--- src/rtl/display_compositor.sv ---
// Two-stage pixel compositor: per-layer blink masking and priority select, then a
// palette lookup. The palette is double-buffered and swaps on frame_start.
module display_compositor #(
  parameter int NUM_LAYERS   = 5,
  parameter int COLOR_W      = 8,
  parameter int BLINK_FRAMES = 30,
  localparam int ADDR_W      = $clog2(NUM_LAYERS + 1)
) (
  input  logic                   clk,
  input  logic                   reset,
  input  logic                   frame_start,
  input  logic                   valid_in,
  input  logic [NUM_LAYERS-1:0]  layer_hit,
  input  logic [NUM_LAYERS-1:0]  blink_en,
  input  logic                   pal_we,
  input  logic [ADDR_W-1:0]      pal_addr,
  input  logic [3*COLOR_W-1:0]   pal_data,
  output logic                   valid_out,
  output logic [COLOR_W-1:0]     r,
  output logic [COLOR_W-1:0]     g,
  output logic [COLOR_W-1:0]     b
);

  localparam int PIX_W       = 3 * COLOR_W;
  localparam int NUM_ENTRIES = NUM_LAYERS + 1;
  localparam int CNT_W       = (BLINK_FRAMES > 1) ? $clog2(BLINK_FRAMES) : 1;
  localparam logic [CNT_W-1:0]   LAST_CNT = CNT_W'(BLINK_FRAMES - 1);
  localparam logic [COLOR_W-1:0] BG_CH    = {{(COLOR_W-1){1'b0}}, 1'b1} << (COLOR_W - 3);
  localparam logic [PIX_W-1:0]   BG_RST   = {3{BG_CH}};
  localparam logic [PIX_W-1:0]   LAYER_RST = {PIX_W{1'b1}};

  logic [NUM_ENTRIES-1:0][PIX_W-1:0] shadow_vec;
  logic [NUM_ENTRIES-1:0][PIX_W-1:0] active_vec;

  logic [CNT_W-1:0]      frame_cnt_reg;
  logic                  blink_phase_reg;
  logic [NUM_LAYERS-1:0] eff_hit;
  logic [ADDR_W-1:0]     sel_next;
  logic [ADDR_W-1:0]     s1_sel_reg;
  logic                  s1_valid_reg;
  logic [PIX_W-1:0]      pal_rd_next;
  logic                  valid_out_reg;
  logic [PIX_W-1:0]      rgb_reg;

  // Each palette entry owns its shadow and active copy; addresses above the
  // background entry match nothing, so such writes fall away.
  genvar gi;
  generate
    for (gi = 0; gi < NUM_ENTRIES; gi++) begin : g_pal
      localparam logic [PIX_W-1:0] RST_VAL = (gi == NUM_LAYERS) ? BG_RST : LAYER_RST;
      logic [PIX_W-1:0] shadow_reg;
      logic [PIX_W-1:0] active_reg;

      always_ff @(posedge clk or negedge reset) begin
        if (!reset) begin
          shadow_reg <= RST_VAL;
          active_reg <= RST_VAL;
        end else begin
          if (frame_start)
            active_reg <= shadow_reg;
          if (pal_we && (pal_addr == ADDR_W'(gi)))
            shadow_reg <= pal_data;
        end
      end

      assign shadow_vec[gi] = shadow_reg;
      assign active_vec[gi] = active_reg;
    end

    for (gi = 0; gi < NUM_LAYERS; gi++) begin : g_hit
      assign eff_hit[gi] = layer_hit[gi] & ~(blink_en[gi] & ~blink_phase_reg);
    end
  endgenerate

  always_ff @(posedge clk or negedge reset) begin
    if (!reset) begin
      frame_cnt_reg   <= '0;
      blink_phase_reg <= 1'b1;
    end else if (frame_start) begin
      if (frame_cnt_reg == LAST_CNT) begin
        frame_cnt_reg   <= '0;
        blink_phase_reg <= ~blink_phase_reg;
      end else begin
        frame_cnt_reg <= frame_cnt_reg + CNT_W'(1);
      end
    end
  end

  // Scan from the lowest priority upward so the lowest hit index wins.
  always_comb begin
    sel_next = ADDR_W'(NUM_LAYERS);
    for (int k = NUM_LAYERS - 1; k >= 0; k--) begin
      if (eff_hit[k])
        sel_next = ADDR_W'(k);
    end
  end

  always_ff @(posedge clk or negedge reset) begin
    if (!reset) begin
      s1_valid_reg <= 1'b0;
      s1_sel_reg   <= ADDR_W'(NUM_LAYERS);
    end else begin
      s1_valid_reg <= valid_in;
      s1_sel_reg   <= sel_next;
    end
  end

  // A palette swap on this edge is bypassed so stage 2 sees the new active colour.
  always_comb begin
    pal_rd_next = active_vec[s1_sel_reg];
    if (frame_start)
      pal_rd_next = shadow_vec[s1_sel_reg];
  end

  always_ff @(posedge clk or negedge reset) begin
    if (!reset) begin
      valid_out_reg <= 1'b0;
      rgb_reg       <= '0;
    end else if (s1_valid_reg) begin
      valid_out_reg <= 1'b1;
      rgb_reg       <= pal_rd_next;
    end else begin
      valid_out_reg <= 1'b0;
      rgb_reg       <= '0;
    end
  end

  assign valid_out = valid_out_reg;
  assign r = rgb_reg[3*COLOR_W-1:2*COLOR_W];
  assign g = rgb_reg[2*COLOR_W-1:COLOR_W];
  assign b = rgb_reg[COLOR_W-1:0];

endmodule

--- config.mk ---
export PLATFORM = asap7
export DESIGN_NAME = display_compositor
export DESIGN_NICKNAME = d
export VERILOG_FILES = /design/src/rtl/display_compositor.sv
export SDC_FILE = /design/constraint.sdc
export NUM_CORES = 1
export LEC_CHECK = 0
export ABC_AREA = 1
export BUFFER_PORTS_ARGS = -buffer_cell BUFx2_ASAP7_75t_R
export CAP_MARGIN = 0
export CORE_MARGIN = 0.75
export CORE_UTILIZATION = 35
export CORNER = TC
export DETAILED_ROUTE_END_ITERATION = 7
export GPL_TIMING_DRIVEN = 0
export PLACE_DENSITY_LB_ADDON = 0.3
export SLEW_MARGIN = 20
export SYNTH_ARGS = -nofsm -noshare
export SYNTH_HDL_FRONTEND = slang
export SYNTH_SLANG_ARGS = --single-unit
--- constraint.sdc ---
# times in ps, capacitances in fF
create_clock -name clk -period 520 [get_ports clk]
set_input_delay 78 -clock clk [delete_from_list [all_inputs] [get_ports clk]]
set_output_delay 78 -clock clk [all_outputs]
set_load 5 [all_outputs]
-- Word-level counts from Yosys, hierarchy flattened
Index checks and enable logic that the tools add are counted.
- flip-flop bits (word level): 323
- word-level logic and storage cells: 63
- input port bits: 42
- output and inout bits: 25
- mux-type cells: 13
- equality and inequality tests: 6
- bitwise gates (word level): 16
- add/subtract/negate cells: 1
- $lt $le $gt $ge: 1
- reduce and logical (&&, ||, !) cells: 8
- operators by type and width (cell ; number):
    24-bit binary-select mux with 3-bit select ; 2
    24-bit two-way mux ; 4
    3-bit two-way mux ; 4
    1-bit bitwise AND ; 10
    3-bit by 2-bit == test with 1-bit output (second input constant) ; 2
    3-bit == test (second input constant) ; 2
    1-bit logical AND ; 6
    1-bit inverter ; 6
    5-bit by 1-bit adder with 5-bit output (second input constant) ; 1
    5-bit == test (second input constant) ; 1
    5-bit two-way mux ; 1
    3-bit by 4-bit less-than comparator with 1-bit output (second input constant) ; 1
    3-bit by 1-bit == test with 1-bit output (second input constant) ; 1
    3-bit logical NOT ; 1
    1-bit two-way mux ; 2
    2-bit AND reduction ; 1

-- Longest topological paths before layout
- word-level depth: 9
- mapped depth: 9
- mapped depth without buffers: 6

-- Worst setup path after synthesis
OpenSTA, ideal clock, no wires.
- kind: input-to-reg
- from: in frame_start
- to: reg g_pal[0].active_reg[0]
- library setup time: 24.1 ps
- arrival time: 214.6 ps
- slack: 281.3 ps
- buffers on the path: 4
- stages: 6
- required time: 495.9 ps
- path through: BUFx6f > INVx5 > BUFx6f > BUFx3 > BUFx3 > AOI21x1
- RTL lines (item ; RTL line ; source):
    start, declared ; 11 ; input logic frame_start,
    end signal, assigned ; 60 ; active_reg <= shadow_reg;
    end, declared ; 52 ; logic [PIX_W-1:0] active_reg;
No word-level cell between the ends.

-- Worst setup path in the final report
- from: reg s1_sel_reg[1]
- to: reg rgb_reg[13]
- longest elaborated chain between the ends: 4
- elaborated cells between the ends (all ways): 6
- those cells by class: 6 x mux
- RTL lines (item ; RTL line ; source):
    start, declared ; 39 ; logic [ADDR_W-1:0] s1_sel_reg;
    start signal, assigned ; 101 ; s1_sel_reg <= ADDR_W'(NUM_LAYERS);
    start signal, assigned ; 104 ; s1_sel_reg <= sel_next;
    24-bit binary-select mux with 3-bit select (on tied branches) ; 110, 112 ;
    24-bit two-way mux (on tied branches) ; 110, 112 ;
    24-bit two-way mux (*) ; 111 ; if (frame_start)
    24-bit two-way mux (*) ; 119 ; end else if (s1_valid_reg) begin
    end signal, assigned ; 121 ; rgb_reg <= pal_rd_next;
    end, declared ; 43 ; logic [PIX_W-1:0] rgb_reg;
Mark *: on every way between the ends. The rest lies on a longest branch, timed or not. The select of a mux whose other input is x is not followed.
A chain may end at the register's enable or synchronous reset.

==> run metrics <==
most frequent CP cell NOR2x1; FF-to-FF Start s1_sel_reg[1]; worst reg-to-reg setup slack approximately 240 ps; Static Leak ~180 nW; die width about 28 um; max-slew violations 0; multi-input logic area roughly 110 um^2; worst hold slack between 10 and 15 ps; area occupied by registers ~120 um^2; htree depth 1; # diodes 0; Net Sw Frac 37.6%; Overall Global Routing Usage roughly 10%; Setup Skew 10.5 ps; Reg clk slew, reported paths 19 ps; status finished clean; Starting Density a little over a third; Buf/Inv on CP 3; Tcrit/Tclk final 54.3%; Switch Pwr 0.885 mW; synth unique cells 26; Clock Power Share 25.5%; die height around 28 um; sequential fraction of the synthesis area slightly below 50%; drt pass-1 iters 6; Routed WL per cell around 2.8 um; number of top-level pins 67; Via density 7.33; setup bufs post-CTS 0; critical-path cell list BUFx6f > BUFx6f > BUFx3 > AOI211x1 > NOR2x1 > NOR2x1 > NOR2x1; P&R area growth vs syn 14.7%; Setup violations, final 0; num rows 99; final hold vios 0; grt total ovfl 0; PD cells about 8100 nW/um^2; Synth area leader DFFASRHQNx1; endpoint type of the worst setup path flop; Sink Count around 320; DRT iter0 DRCs ~340; Mapped Cells about 1800; r2r endpoint rgb_reg[13]; CTS buffer count 20; minimum clock period 282 ps; Slew headroom slightly above 50%; hold crit path type input port to flop; Critical Path AT ~350 ps; PnR worst setup slack roughly 240 ps; CP required 585 ps; total power draw ~2.3 mW; synth cell count leaders NOR2x1 (447), DFFASRHQNx1 (323), OAI21x1 (254); Max Buffers Root-to-Sink 3; Crit Path Class flop to flop; VDD IR max 3.20 mV; Syn Area/Cell 0.145 um^2; Synth Register Bits approximately 320; die area slightly above 800 um^2; Hold Path Sink s1_sel_reg[0]; global-route wire length before repair between 9000 and 10000 um; Post-synth ARST share 100%; Mapped Area 254 um^2; post-route ant nets 0; Synth Warn # 1; Top FF cell, synth DFFASRHQNx1; proportion of layout cells with a drive suffix above 1 between 10% and 20%; Crit path max-delay family buffers and inverters; Layout Nets between 2000 and 2500; port bufs 65; Comb power frac approximately a third; pre-CTS setup slack around 210 ps; RSZ-0062 raised after global routing false; Synth top area share about half; core area between 700 and 800 um^2; worst-skew pair later-pin latency approximately 93 ps; vias in the first global route between 15000 and 20000; DRC viols 0; P_int between 1 and 1.5 mW; Detailed Place HPWL approximately 4900 um; Final Util ~40%; FMAX about 3500 MHz; gp weighted congestion ~0.58; CP peak stage delay roughly 60 ps; most frequent cell after synthesis NOR2x1; largest net degree at the start of global routing just under 70; Setup TNS 0 ps; hold path depth 3; crit-path max FO 10; max-cap violations 0; CTS root buf BUFx8; top cells by area, synth DFFASRHQNx1 (48%), NOR2x1 (15%), OAI21x1 (12%); Seq pwr share between 40% and 50%; highest-delay cell along the critical path DFFASRHQNx1; R2R cell count 7; Detailed Route WL a little under 7000 um; CTS tree done; HP Start layer_hit[0]; Fillers between 3000 and 4000; Slew @ Worst Pin around 150 ps; via count between 15000 and 20000; startpoint types flop
## power by group through the flow
stage	Sequential, mW	Combinational, mW	Clock [mW]
6_report	0.951	0.799	0.599
5_1_grt	0.960	0.837	0.625
4_1_cts	0.952	0.797	0.603
3_5_place_dp	0.965	0.795	0
3_3_place_gp	0.974	0.783	0
2_1_floorplan	0.950	0.649	0
## layout make-up
class | instances | area share [%]
clock inverters | 2 | 0.135
clock buffers | 33 | 2.84
plain buffers | 123 | 3.96
flip-flops and latches | 323 | 42.1
multi-input cells | 1165 | 39.0
well taps | 248 | 2.49
tie cells | 323 | 4.86
inverters | 140 | 2.15
repair buffers | 73 | 2.49
## worst register-to-register path: stages, from the launching register on
cell and delay [ps]:
DFFASRHQNx1 60, BUFx6f 26, BUFx6f 33, BUFx3 43
AOI211x1 35, NOR2x1 17, NOR2x1 22, NOR2x1 20
## cell usage in the layout (no fill, tap or decap), types with 39 or more instances in the layout
cell type / Yosys / final
BUFx3: 39 / 39
AO21x1: 195 / 195
AOI21x1: 86 / 86
NAND2x1: 56 / 56
AND2x2: 74 / 74
DFFASRHQNx1: 323 / 323
TIEHIx1: 1 / 323
INVx1: 137 / 137
BUFx2: 60 / 130
NOR2x1: 447 / 447
OAI21x1: 254 / 254
## cells by family after synthesis
family | synth area share, %
simple gates | 20.4
compound gates | 24.2
other cells | 0.0172
buf+inv | 7.01
xor+xnor | 0.126
flops | 48.3
## worst max-delay path by stage
stage	start	endpoint	slack, ps	cells after the start
finish	s1_sel_reg[1]	rgb_reg[13]	238	7
global route	s1_sel_reg[1]	rgb_reg[13]	225	7
CTS	s1_sel_reg[1]	rgb_reg[13]	244	7
detailed placement	reset	g_pal[4].active_reg[7]	211	4
global placement	reset	g_pal[4].active_reg[10]	-672	1
floorplan	frame_start	g_pal[0].active_reg[0]	281	6
## metal layers
layer | vias up | wire (um) | track usage [%]
M1 | 6113 | - | -
M2 | 10391 | 2550 | 25.6
M3 | 1221 | 3470 | 21.3
M4 | 93 | 739 | 1.80
M5 | 0 | 96 | 1.14
M6 | 0 | 0 | 0
M7 | - | 0 | 0
## through the flow
stage                     instances  area, um^2
after floorplan                2074         268
after global placement         2387         280
after detailed placement       2392         282
after CTS                      2430         291
after global routing           2430         291
final                          2430         291
## what timing repair did
| item | 4_1_cts | 5_1_grt |
|---|---|---|
| gates resized for setup | 0 | 0 |
| endpoints found under the hold margin | 4 | 0 |
| hold buffers | 3 | 0 |
Power figures use the tool's default switching activity.
